==> src/rtl/seq_pkg.sv <==
// Shared frame-state type and default word width for the sequence serializer.
package seq_pkg;
  localparam int SEQ_W = 8;

  typedef enum logic [1:0] {
    IDLE  = 2'd0,
    SHIFT = 2'd1,
    PAR   = 2'd2
  } state_t;
endpackage

==> src/rtl/seq_bit_counter.sv <==
// Frame-bit counter: clear has priority over enable; last flags the final data bit.
// One-cycle update latency, no backpressure.
module seq_bit_counter
  import seq_pkg::*;
#(
  parameter int W = SEQ_W
) (
  input  logic clk,
  input  logic rst_n,
  input  logic clr,
  input  logic en,
  output logic last
);
  localparam int CW = $clog2(W);
  localparam logic [CW-1:0] LAST_IDX = CW'(W - 1);

  logic [CW-1:0] cnt;

  always_ff @(posedge clk or negedge rst_n) begin
    if (!rst_n) begin
      cnt <= '0;
    end else if (clr) begin
      cnt <= '0;
    end else if (en) begin
      cnt <= cnt + CW'(1);
    end
  end

  assign last = (cnt == LAST_IDX);
endmodule

==> src/rtl/seq_serializer.sv <==
// Word-to-bit serializer (MSB first, LSB_FIRST=1 reverses); first bit one cycle after transfer.
// din_ready only in IDLE, PAR and the last data bit; SEQ_SERIALIZER_PARITY_EN appends even parity.
module seq_serializer
  import seq_pkg::*;
#(
  parameter int W         = SEQ_W,
  parameter int LSB_FIRST = 0
) (
  input  logic         clk,
  input  logic         rst_n,
  input  logic [W-1:0] din,
  input  logic         din_valid,
  output logic         din_ready,
  output logic         out,
  output logic         out_valid,
  output logic         busy
);
  state_t       state;
  logic [W-1:0] sreg;
  logic         last;
  logic         xfer;
`ifdef SEQ_SERIALIZER_PARITY_EN
  logic         par;
`endif

  function automatic logic head(input logic [W-1:0] v);
    return (LSB_FIRST != 0) ? v[0] : v[W-1];
  endfunction

  function automatic logic [W-1:0] tail(input logic [W-1:0] v);
    return (LSB_FIRST != 0) ? (v >> 1) : (v << 1);
  endfunction

  // Ready depends only on state and counter, so no valid->ready path exists.
  always_comb begin
    din_ready = 1'b0;
    case (state)
      IDLE:    din_ready = 1'b1;
`ifdef SEQ_SERIALIZER_PARITY_EN
      SHIFT:   din_ready = 1'b0;
      PAR:     din_ready = 1'b1;
`else
      SHIFT:   din_ready = last;
`endif
      default: din_ready = 1'b0;
    endcase
  end

  assign xfer = din_valid & din_ready;
  assign busy = (state != IDLE);

  seq_bit_counter #(.W(W)) u_cnt (
    .clk   (clk),
    .rst_n (rst_n),
    .clr   (xfer),
    .en    (state == SHIFT),
    .last  (last)
  );

  // out holds the bit on the wire; sreg holds the bits still to come.
  always_ff @(posedge clk or negedge rst_n) begin
    if (!rst_n) begin
      state     <= IDLE;
      sreg      <= '0;
      out       <= 1'b0;
      out_valid <= 1'b0;
`ifdef SEQ_SERIALIZER_PARITY_EN
      par       <= 1'b0;
`endif
    end else if (xfer) begin
      state     <= SHIFT;
      sreg      <= tail(din);
      out       <= head(din);
      out_valid <= 1'b1;
`ifdef SEQ_SERIALIZER_PARITY_EN
      par       <= ^din;
`endif
    end else begin
      case (state)
        SHIFT: begin
          if (!last) begin
            sreg <= tail(sreg);
            out  <= head(sreg);
          end else begin
`ifdef SEQ_SERIALIZER_PARITY_EN
            state <= PAR;
            out   <= par;
`else
            state     <= IDLE;
            out       <= 1'b0;
            out_valid <= 1'b0;
`endif
          end
        end
        default: begin
          state     <= IDLE;
          out       <= 1'b0;
          out_valid <= 1'b0;
        end
      endcase
    end
  end
endmodule

==> config.mk <==
export PLATFORM = asap7
export DESIGN_NAME = seq_serializer
export DESIGN_NICKNAME = d
export VERILOG_FILES = /design/src/rtl/seq_pkg.sv /design/src/rtl/seq_bit_counter.sv /design/src/rtl/seq_serializer.sv
export SDC_FILE = /design/constraint.sdc
export NUM_CORES = 1
export LEC_CHECK = 0
export BUFFER_PORTS_ARGS = -buffer_cell BUFx2_ASAP7_75t_R
export CAP_MARGIN = 20
export CORE_MARGIN = 1.5
export CORE_UTILIZATION = 54
export CORNER = WC
export DETAILED_ROUTE_END_ITERATION = 7
export PLACE_DENSITY = 0.9
export SLEW_MARGIN = 20
export SYNTH_ARGS = -nofsm -noshare
export SYNTH_HDL_FRONTEND = slang
export SYNTH_SLANG_ARGS = --single-unit
==> constraint.sdc <==
# times in ps, capacitances in fF
create_clock -name clk -period 505 [get_ports clk]
set_clock_uncertainty 10 [all_clocks]
set_input_delay 25.25 -clock clk [delete_from_list [all_inputs] [get_ports clk]]
set_output_delay 25.25 -clock clk [all_outputs]
set_load 5 [all_outputs]
==> summary.txt, run 1 <==
Outcome
  • Outcome: finished clean

Min path
  • Hold Crit Class: input port to flop

Routing
  • Via/cell ratio: approximately 5.3
  • Vias: approximately 680
  • Per-cell routed wire length: between 1 and 1.5 um
  • Final WL: ~170 um
  • Final ANT Viol Nets: 0
  • Iter 0 DRT Violations: 16
  • DRC violations left: 0
  • 1st-pass router iterations: 2

Clock tree
  • Worst-Skew Late Latency: about 60 ps
  • CTS tree: done
  • Post-CTS Resized: 0
  • Root Driver: BUFx2
  • Num CTS Buffers: 3
  • CTS sink cnt: 12
  • Worst-path clk slew: around 36 ps
  • Clk buf depth: 2
  • H-tree depth: 1

Place
  • DP HPWL: approximately 130 um
  • Port-buffer cells: 14
  • RePlAce Congestion: 0.4764
  • Dpl ws: roughly 170 ps

Power and ir drop
  • Logic pwr share: approximately 50%
  • Clock Power Share: 13.4%
  • Cell Pwr Density: between 10000 and 15000 nW/um^2
  • Pint: between 80 and 90 uW
  • Peak VDD IR: 3220 uV
  • Sequential power share: a little under two fifths
  • Switch Pwr: about 46 uW
  • Switching share of power: a little over a third
  • LEAKAGE: 114.5 nW

Yosys
  • Yosys reg bits: 12
  • Synth Cell Area: 10.03 sq um
  • Syn Area/Cell: approximately 0.14 sq um
  • Sequential area share after synthesis: between 40% and 50%
  • Share of flip-flops with an asynchronous set or reset: between 90% and 100%
  • Top_reg_cell synth: DFFASRHQNx1
  • Synth top area share: 45.35%
  • Synth area leader: DFFASRHQNx1
  • Cells after Synth: 71
  • Area contributors post-synth: DFFASRHQNx1 (45%), AO21x1 (7.0%), OR3x1 (6.1%), OA21x2 (5.1%), AND2x2 (4.4%)
  • Synth warnings: 1
  • Count of cell types in the netlist: 23

Floorplanning
  • Die Footprint: around 53 sq um
  • Core area: around 17 sq um
  • Die Height: 7.309 um
  • Initial Utilization: about three fifths
  • I/O pin count: 15
  • Row count: 15
  • Die Wd: 7.309 um

Flow run
  • Max_cap viols: 0

Setup path
  • Crit Path Max Fanout: 7
  • CP Launch Type: flop
  • Arrival time worst endpoint: between 300 and 400 ps
  • Critical Path RT: ~470 ps
  • Crit Path Category: flop to output port
  • Endpoint kind of the worst setup timing path: output port

Layout
  • Fin nets: approximately 110
  • Area grow syn2layout: 24.56%
  • Share of layout cells above drive strength 1: between 40% and 50%
  • Fin util: 72.32%
  • # diodes: 0

Global route
  • Total track usage: roughly 4.4%
  • First-pass GRT wire length: 287 um
  • GRT overflow: 0
  • Vias in the first global route: a little under 700
  • Largest net degree at the start of global routing: 13

STA
  • Max Slew Vio Count: 0
  • Max-slew headroom: a little under half
  • Unrepaired setup endpoints after global routing: false
  • Worst Max-Slew Pin Slew: about 170 ps
  • Fin worst setup slack: around 100 ps
  • Crit share post-route: around four fifths
  • Hold slack: around 12 ps
  • Setup violations, final: 0
  • Final Hold Viols: 0
  • FMAX: 2494 MHz
  • Minimum clock period: roughly 400 ps
  • Setup TNS: 0 ps
[per-stage QoR]
stage	area [sq um]	cells	total power, mW
floorplan	10.51	82	0.1074
global placement	11.74	120	0.1096
detailed placement	11.74	120	0.1106
CTS	12.42	128	0.1281
global route	12.50	129	0.1323
finish	12.50	129	0.1279
[critical path, stage by stage (launching register included)]
cell and delay [ps]:
DFFASRHQNx1 131, OR3x1 74, AND2x4 46, INVx6 14, BUFx2 40
[area by class of cell]
class	instances	area, sq um
multi-input cells	40	4.068
clock buffers	4	0.3937
well taps	30	0.8748
inverters	12	0.6998
tie cells	12	0.5249
repair buffers	19	1.385
fillers	84	4.782
flip-flops and latches	12	4.549
[per-layer routing]
layer,routed length [um],vias up,GRT usage [%]
M1,-,271,-
M6,0,0,0
M2,58,353,8.393
M5,9,0,2.228
M3,84,43,8.896
M7,0,-,0
M4,14,11,1.784
[logic make-up after synthesis]
family	after synthesis	synth area share, %
buffers and inverters	18	13.66
AO/OA/AOI/OAI	19	20.20
flip-flops	12	45.35
XOR/XNOR	1	1.599
other	1	0.4360
AND/OR/NAND/NOR	20	18.75
[cells in the final DEF, fill, tap and decap left out, types with 2 or more instances in the layout]
master and count:
NAND2x1 2, AO21x1 8, AND3x1 2, TIEHIx1 12, BUFx2 22, INVx1 10, OAI21x1 2, OA211x2 2
DFFASRHQNx1 12, AND2x2 5, OA21x2 5, OR3x1 7
[what timing repair did]
item	in CTS	in global routing
hold buffers	4	1
setup endpoints to repair	0	0
setup buffers	0	0
hold endpoints to repair	13	1
[path summary, 6_finish.rpt]
check / start / endpoint / slack (ps) / depth (start not counted)
setup reg to reg: u_cnt.cnt[0]$_DFFE_PN0P_ / sreg[1]$_DFFE_PN0P_ / 166 / 4
hold reg to reg: sreg[7]$_DFFE_PN0P_ / out$_DFF_PN0_ / 93 / 2
min in group asynchronous: rst_n / sreg[1]$_DFFE_PN0P_ / 19 / 4
hold / removal: din[4] / sreg[5]$_DFFE_PN0P_ / 12 / 3
max in group asynchronous: rst_n / u_cnt.cnt[0]$_DFFE_PN0P_ / 436 / 4
setup / recovery: u_cnt.cnt[0]$_DFFE_PN0P_ / din_ready / 104 / 4
[state kept, by name, indices dropped and copies added, names as in the netlist]
signal,count
out_valid,1
u_cnt.cnt,3
out,1
sreg,7
[Yosys cell counts (2+ instances only)]
master       instances
OR3x1                7
AND2x2               5
DFFASRHQNx1         12
OA211x2              2
INVx1               10
BUFx2                2
OA21x2               5
BUFx6f               3
AO21x1               8
NAND2x1              2
AND3x1               2
OAI21x1              2
[power by group through the flow]
stage	logic [mW]	registers [mW]	clock network [mW]
floorplan	0.0631	0.0443	0
global placement	0.0613	0.0483	0
detailed placement	0.0619	0.0487	0
CTS	0.0627	0.0482	0.0172
global route	0.0654	0.0488	0.0180
finish	0.0626	0.0482	0.0171
Power figures use the tool's default switching activity.
==> inputs of run 2 (changes only) <==
Settings changed: ABC_AREA from default to 1, CORE_UTILIZATION 54 to 48, PLACE_DENSITY 0.9 to 0.85.
Clock period 505 ps to 340 ps, I/O delays scaled along.
==> run 2 against run 1 <==
- synthesized cell count unchanged
- critical path depth unchanged
- wire length up 25%
- critical endpoint unchanged
- sequential power up 23%
- register-to-register slack worse by 160 ps
- sequential share of layout area down 6.0 points
- utilization up 3.2 points
- count of clock-buffer cells in the layout unchanged
- die area up 8.2%
- hold slack worse by 9.7 ps
- global-route usage up 0.36 points
- first-iteration DRC count up 31%
- largest cell class is now multi-input gates
==> summary.txt, run 2 <==
STA
  • FMAX: roughly 3000 MHz
  • Crit share post-route: a little under 100%
  • Final Hold Viols: 0
  • Max-slew headroom: about 68%
  • Max Slew Vio Count: 0
  • Fin worst setup slack: between 3 and 4 ps
  • Setup violations, final: 0
  • Unrepaired setup endpoints after global routing: true
  • Worst Max-Slew Pin Slew: between 100 and 150 ps
  • Minimum clock period: ~340 ps

Setup path
  • Arrival time worst endpoint: roughly 310 ps
  • Worst path buffer plus inverter count: 2
  • CP Launch Type: flop
  • Worst reg-to-reg setup slack: around 9.0 ps
  • CP max stage delay: about 120 ps
  • Crit-path cells: INVx6 -> OAI21x1 -> AND2x6 -> BUFx4f
  • Slowest-stage cell, CP: DFFASRHQNx1
  • Crit Path Category: flop to output port
  • Endpoint kind of the worst setup timing path: output port
  • Crit Path Max Fanout: 4
  • Critical Path RT: 313 ps
  • Top delay family on crit path: flip-flops

Yosys
  • XOR/XNOR Fraction of Synth Area: 0%
  • Synth warnings: 1
  • Synth area leader: DFFASRHQNx1
  • Post-synthesis simple-gate area fraction: a little under a quarter
  • Most frequent cells after synthesis: AOI21x1 (14), NAND2x1 (14), DFFASRHQNx1 (12), INVx1 (12)
  • Yosys reg bits: 12
  • Largest family of logic cells by synthesized area: simple AND/OR/NAND/NOR gates
  • Cells after Synth: 71
  • Synth Cell Area: between 10 and 15 sq um
  • Area contributors post-synth: DFFASRHQNx1 (45%), AOI21x1 (16%), NAND2x1 (12%), INVx1 (5.2%), NAND3x1 (3.2%)
  • Count of cell types in the netlist: 18
  • Syn Area/Cell: between 0.1 and 0.15 sq um
  • Top_reg_cell synth: DFFASRHQNx1
  • Share of flip-flops with an asynchronous set or reset: 100.0%
  • Post-synthesis adder-cell area fraction: 0%
  • Synth top area share: roughly 45%
  • Post-synthesis compound-gate area fraction: a little under a quarter
  • Sequential area share after synthesis: approximately 45%

Global route
  • Global routing usage on M4: under 10%
  • GR Util M2: 9.355%
  • Largest net degree at the start of global routing: 13
  • First-pass GRT wire length: approximately 350 um
  • GRT overflow: 0
  • Grt M3 use: 9.946%
  • Grt peak-use layer: M3
  • Total track usage: around 4.7%
  • Vias in the first global route: 815

Layout
  • Fin nets: ~140
  • Area of the multi-input gates: roughly 4.7 sq um
  • Top reg by flops: sreg
  • Fillers: 106
  • Top Registers: sreg (7), u_cnt.cnt (3)
  • Post-route design area: 14.97 sq um
  • Fin util: about three quarters
  • Share of layout cells above drive strength 1: about two fifths
  • Commonest cells after routing, fill and taps aside: BUFx2 (41), NAND2x1 (14), AOI21x1 (14)
  • Commonest non-fill, non-tap cell in the layout: BUFx2
  • # diodes: 0
  • Largest register FFs: 7
  • Sequential Area: ~4.5 sq um
  • Area grow syn2layout: 47.13%

Routing
  • Final ANT Viol Nets: 0
  • Vias: between 700 and 800
  • DRC violations left: 0
  • M4 WL post-DR: roughly 19 um
  • Via/cell ratio: just over 5
  • Final WL: 209 um
  • Routed wl M3: 111 um
  • Iter 0 DRT Violations: 21
  • Per-cell routed wire length: approximately 1.3 um
  • 1st-pass router iterations: 2
  • M2 Routed Length: 72 um

Floorplanning
  • Die Height: 7.604 um
  • Initial Utilization: approximately half
  • Row count: 16
  • I/O pin count: 15
  • Die Wd: between 7 and 8 um
  • Die Footprint: ~58 sq um
  • Core area: 19.83 sq um

Clock tree
  • CTS tree: done
  • Worst-Skew Late Latency: 61 ps
  • Root Driver: BUFx2
  • Worst-path clk slew: 37 ps
  • Num CTS Buffers: 3
  • Clk buf depth: 2
  • CTS sink cnt: 12
  • H-tree depth: 1

Place
  • RePlAce Congestion: ~0.48
  • DP Area: 12.61 sq um
  • DP HPWL: between 100 and 150 um
  • Dpl ws: -12.05 ps
  • Port-buffer cells: 14

Power and ir drop
  • Peak VDD IR: roughly 4600 uV
  • Switching share of power: between 40% and 50%
  • Pint: ~110 uW
  • LEAKAGE: roughly 150 nW
  • Cell Pwr Density: 12610 nW/um^2
  • Logic pwr share: between 50% and 60%
  • Total power: roughly 190 uW
  • Clock Power Share: between 10 and 15%
  • Switch Pwr: ~84 uW
  • Sequential power share: a little under a third

Flow run
  • Max_cap viols: 0

Min path
  • Hold Crit Class: input port to flop

Outcome
  • Outcome: finished clean
## run 2: cell types whose count changed after synthesis, moves of 4 or more
| cell | previous run | this run |
|---|---|---|
| AO21x1 | 8 | 2 |
| OR3x1 | 7 | 1 |
| NAND2x1 | 2 | 14 |
| AND2x2 | 5 | 1 |
| AOI21x1 | 0 | 14 |
| OA21x2 | 5 | 0 |
## run 2: logic make-up (layout without fill, tap and decap cells)
family                 after synthesis  count (layout)
other                                1              12
AO/OA/AOI/OAI                       20              20
buffers and inverters               15              59
AND/OR/NAND/NOR                     23              23
flip-flops                          12              12
## run 2: worst paths after layout
check                                       from               endpoint  cells past startpoint
setup / recovery           out_valid$_DFFE_PN0P_              din_ready                      4
hold / removal                            din[2]    sreg[3]$_DFFE_PN0P_                      4
setup reg to reg           out_valid$_DFFE_PN0P_    sreg[3]$_DFFE_PN0P_                      6
hold reg to reg              sreg[7]$_DFFE_PN0P_          out$_DFF_PN0_                      1
max in group asynchronous                  rst_n    sreg[2]$_DFFE_PN0P_                      4
min in group asynchronous                  rst_n  out_valid$_DFFE_PN0P_                      4
## run 2: final cells by class
class / count / area share (%)
clock buffer: 4 / 2.629
timing repair buffer: 42 / 21.42
inverter: 13 / 4.284
multi-input combinational: 43 / 31.55
tie: 12 / 3.505
sequential: 12 / 30.38
tap: 32 / 6.232
## run 2: per-stage QoR
| step | setup TNS (ps) | cells | hold slack (ps) |
|---|---|---|---|
| CTS | 0 | 157 | 2.606 |
| detailed placement | -37.28 | 129 | 20.54 |
| global placement | -3.225 | 129 | 19.61 |
| global route | -12.75 | 158 | 1.970 |
| floorplan | 0 | 82 | -21.25 |
| finish | 0 | 158 | 2.725 |
## run 2: power groups by stage
stage	registers (mW)	clock network (mW)	logic [mW]
2_1_floorplan	0.0606	0	0.0768
3_3_place_gp	0.0599	0	0.0887
3_5_place_dp	0.0600	0	0.0900
4_1_cts	0.0591	0.0259	0.0999
5_1_grt	0.0599	0.0270	0.109
6_report	0.0595	0.0260	0.103
## run 2: worst reg2reg max path, stage by stage (launching register included)
cell	delay, ps
DFFASRHQNx1	122
INVx6	25
OAI21x1	26
BUFx3	52
AOI21x1	29
AOI21x1	25
NAND2x2	20
## run 2: repair_timing
action	in CTS	in global routing
hold buffers	19	0
setup buffers	5	1
pin swaps	1	1
endpoints found under the hold margin	20	0
setup endpoints to repair	9	6
gates resized for setup	2	2
## run 2: layer usage
metal | share of wire [%] | vias up
M2 | 34 | 419
M7 | 0 | -
M5 | 3.3 | 0
M1 | - | 320
M4 | 9.1 | 7
M3 | 53 | 51
M6 | 0 | 0
==> inputs of run 3 (changes only) <==
Settings changed: CORE_UTILIZATION 48 to 40, PLACE_DENSITY 0.85 to 0.75.
==> run 3 against run 2 <==
- sequential cell count is the same
- non-clock buffer count shrank 3
- final cell count grew 0.63%
- sequential power is essentially flat
- global-route usage shrank 1.1 points
- die area grew 12%
- largest cell class unchanged
- count of clock-buffer cells in the layout is the same
==> summary.txt, run 3 (synthesis results as in run 2) <==
Outcome
  • Outcome: finished clean

Setup path
  • Critical Path RT: roughly 310 ps
  • Top delay family on crit path: flip-flops
  • Worst path buffer plus inverter count: 2
  • CP Launch Type: flop
  • Crit Path Category: flop to output port
  • CP max stage delay: around 120 ps
  • Slowest-stage cell, CP: DFFASRHQNx1
  • Crit Path Max Fanout: 5
  • Crit-path cells: INVx6 -> OAI21x1 -> AND2x6 -> BUFx12f
  • Endpoint kind of the worst setup timing path: output port
  • Arrival time worst endpoint: 309 ps

Clock tree
  • Worst-path clk slew: 36 ps
  • CTS sink cnt: 12
  • H-tree depth: 1
  • Worst-Skew Late Latency: 60 ps
  • CTS tree: done
  • Clk buf depth: 2
  • Root Driver: BUFx2
  • Num CTS Buffers: 3

Routing
  • Vias: roughly 750
  • Iter 0 DRT Violations: 21
  • 1st-pass router iterations: 2
  • Final ANT Viol Nets: 0
  • Via/cell ratio: roughly 4.7
  • DRC violations left: 0
  • Per-cell routed wire length: ~1.2 um
  • Final WL: approximately 180 um

Layout
  • Fin nets: approximately 140
  • # diodes: 0
  • Post-Layout Cell Count: between 150 and 200
  • Share of layout cells above drive strength 1: between 30% and 40%
  • Fillers: 127
  • Top reg by flops: sreg
  • Sequential Area: approximately 4.5 sq um
  • Area of the multi-input gates: between 4 and 5 sq um
  • Top Registers: sreg (7), u_cnt.cnt (3)
  • Largest register FFs: 7
  • Commonest non-fill, non-tap cell in the layout: BUFx2
  • Post-route design area: 14.97 sq um
  • Commonest cells after routing, fill and taps aside: BUFx2 (39), NAND2x1 (14), AOI21x1 (14)
  • Area grow syn2layout: 47.13%

Global route
  • Vias in the first global route: 748
  • Largest net degree at the start of global routing: 13
  • GRT overflow: 0
  • First-pass GRT wire length: 322 um
  • Total track usage: roughly 3.7%

Place
  • Port-buffer cells: 14
  • Dpl cells: 133
  • DP Area: approximately 13 sq um
  • RePlAce Congestion: roughly 0.46
  • DP HPWL: 134.2 um

Floorplanning
  • Core area: roughly 24 sq um
  • Die Footprint: around 65 sq um
  • I/O pin count: 15
  • Row count: 18
  • Initial Utilization: between 40% and 50%
  • Die Height: slightly above 8 um
  • Die Wd: 8.044 um

STA
  • Crit share post-route: between 90 and 100%
  • Final Hold Viols: 0
  • Max-slew headroom: 65.43%
  • Unrepaired setup endpoints after global routing: true
  • Worst Max-Slew Pin Slew: between 100 and 150 ps
  • Max Slew Vio Count: 0
  • Setup violations, final: 0
  • Setup TNS: 0 ps
  • FMAX: between 2000 and 3000 MHz
  • Minimum clock period: between 300 and 400 ps

Power and ir drop
  • Pint: around 110 uW
  • Cell Pwr Density: ~13000 nW/um^2
  • LEAKAGE: 147.1 nW
  • Logic pwr share: 55.0%
  • Total power: 188.4 uW
  • Peak VDD IR: about 5300 uV
  • Clock Power Share: between 10% and 20%
  • Switching share of power: between 40% and 50%
  • Sequential power share: between 30% and 40%
  • Switch Pwr: slightly above 80 uW

Min path
  • Hold Crit Class: input port to flop

Flow run
  • Max_cap viols: 0
==> run 3: changes by cell type in the layout (fill, tap and decap cells not counted) <==
cell / before / now
BUFx2: 41 / 39
BUFx3: 2 / 1
BUFx12f: 0 / 1
BUFx6f: 1 / 0
==> run 3: layout make-up <==
| type | instances | area share (%) |
|---|---|---|
| tie cells | 12 | 3.505 |
| multi-input cells | 43 | 31.55 |
| inverters | 13 | 4.284 |
| repair buffers | 39 | 20.64 |
| clock buffers | 4 | 2.629 |
| flip-flops and latches | 12 | 30.38 |
| well taps | 36 | 7.011 |
==> run 3: worst reg2reg max path, stage delays in order (launching register included) <==
cell and delay, ps:
DFFASRHQNx1 122, INVx6 28, OAI21x1 28, BUFx4f 47, AOI21x1 28, AOI21x1 20, NAND2x1 20
==> run 3: path summary, 6_finish.rpt <==
| kind | end | cells past startpoint | slack (ps) | start |
|---|---|---|---|---|
| min reg2reg | out$_DFF_PN0_ | 1 | 72 | sreg[7]$_DFFE_PN0P_ |
| min in group asynchronous | u_cnt.cnt[0]$_DFFE_PN0P_ | 4 | 13 | rst_n |
| max in group asynchronous | sreg[6]$_DFFE_PN0P_ | 4 | 276 | rst_n |
| max reg2reg | sreg[5]$_DFFE_PN0P_ | 6 | 8 | out_valid$_DFFE_PN0P_ |
| min | sreg[3]$_DFFE_PN0P_ | 4 | 4 | din[2] |
| max | din_ready | 4 | 4 | out_valid$_DFFE_PN0P_ |
==> run 3: power groups by stage <==
stage               clock (mW)  sequential (mW)  combinational (mW)
floorplan                    0           0.0606              0.0768
global placement             0           0.0599              0.0890
detailed placement           0           0.0602              0.0893
CTS                     0.0259           0.0595              0.0984
global route            0.0273           0.0604               0.108
finish                  0.0253           0.0594               0.104
==> run 3: metal layers <==
layer,global-route usage [%],routed length (um)
M7,0,0
M2,7.688,69
M5,1.323,8
M4,1.798,17
M3,7.123,87
M6,0,0
==> run 3: stage by stage <==
stage                     hold WS [ps]  setup slack (ps)  util, %
after global placement           19.83            -2.702    52.15
after floorplan                 -21.25             1.550        -
final                            4.364             3.733    61.35
after global routing            0.6389            -7.991    61.35
after detailed placement         20.20            -5.260    52.15
after CTS                       0.6254             1.036    60.10
==> run 3: repair_timing <==
action	CTS	global route
gates resized for setup	4	3
pin swaps	1	0
setup buffers	2	1
endpoints found under the setup margin	5	10
hold buffers	18	1
endpoints found under the hold margin	20	1
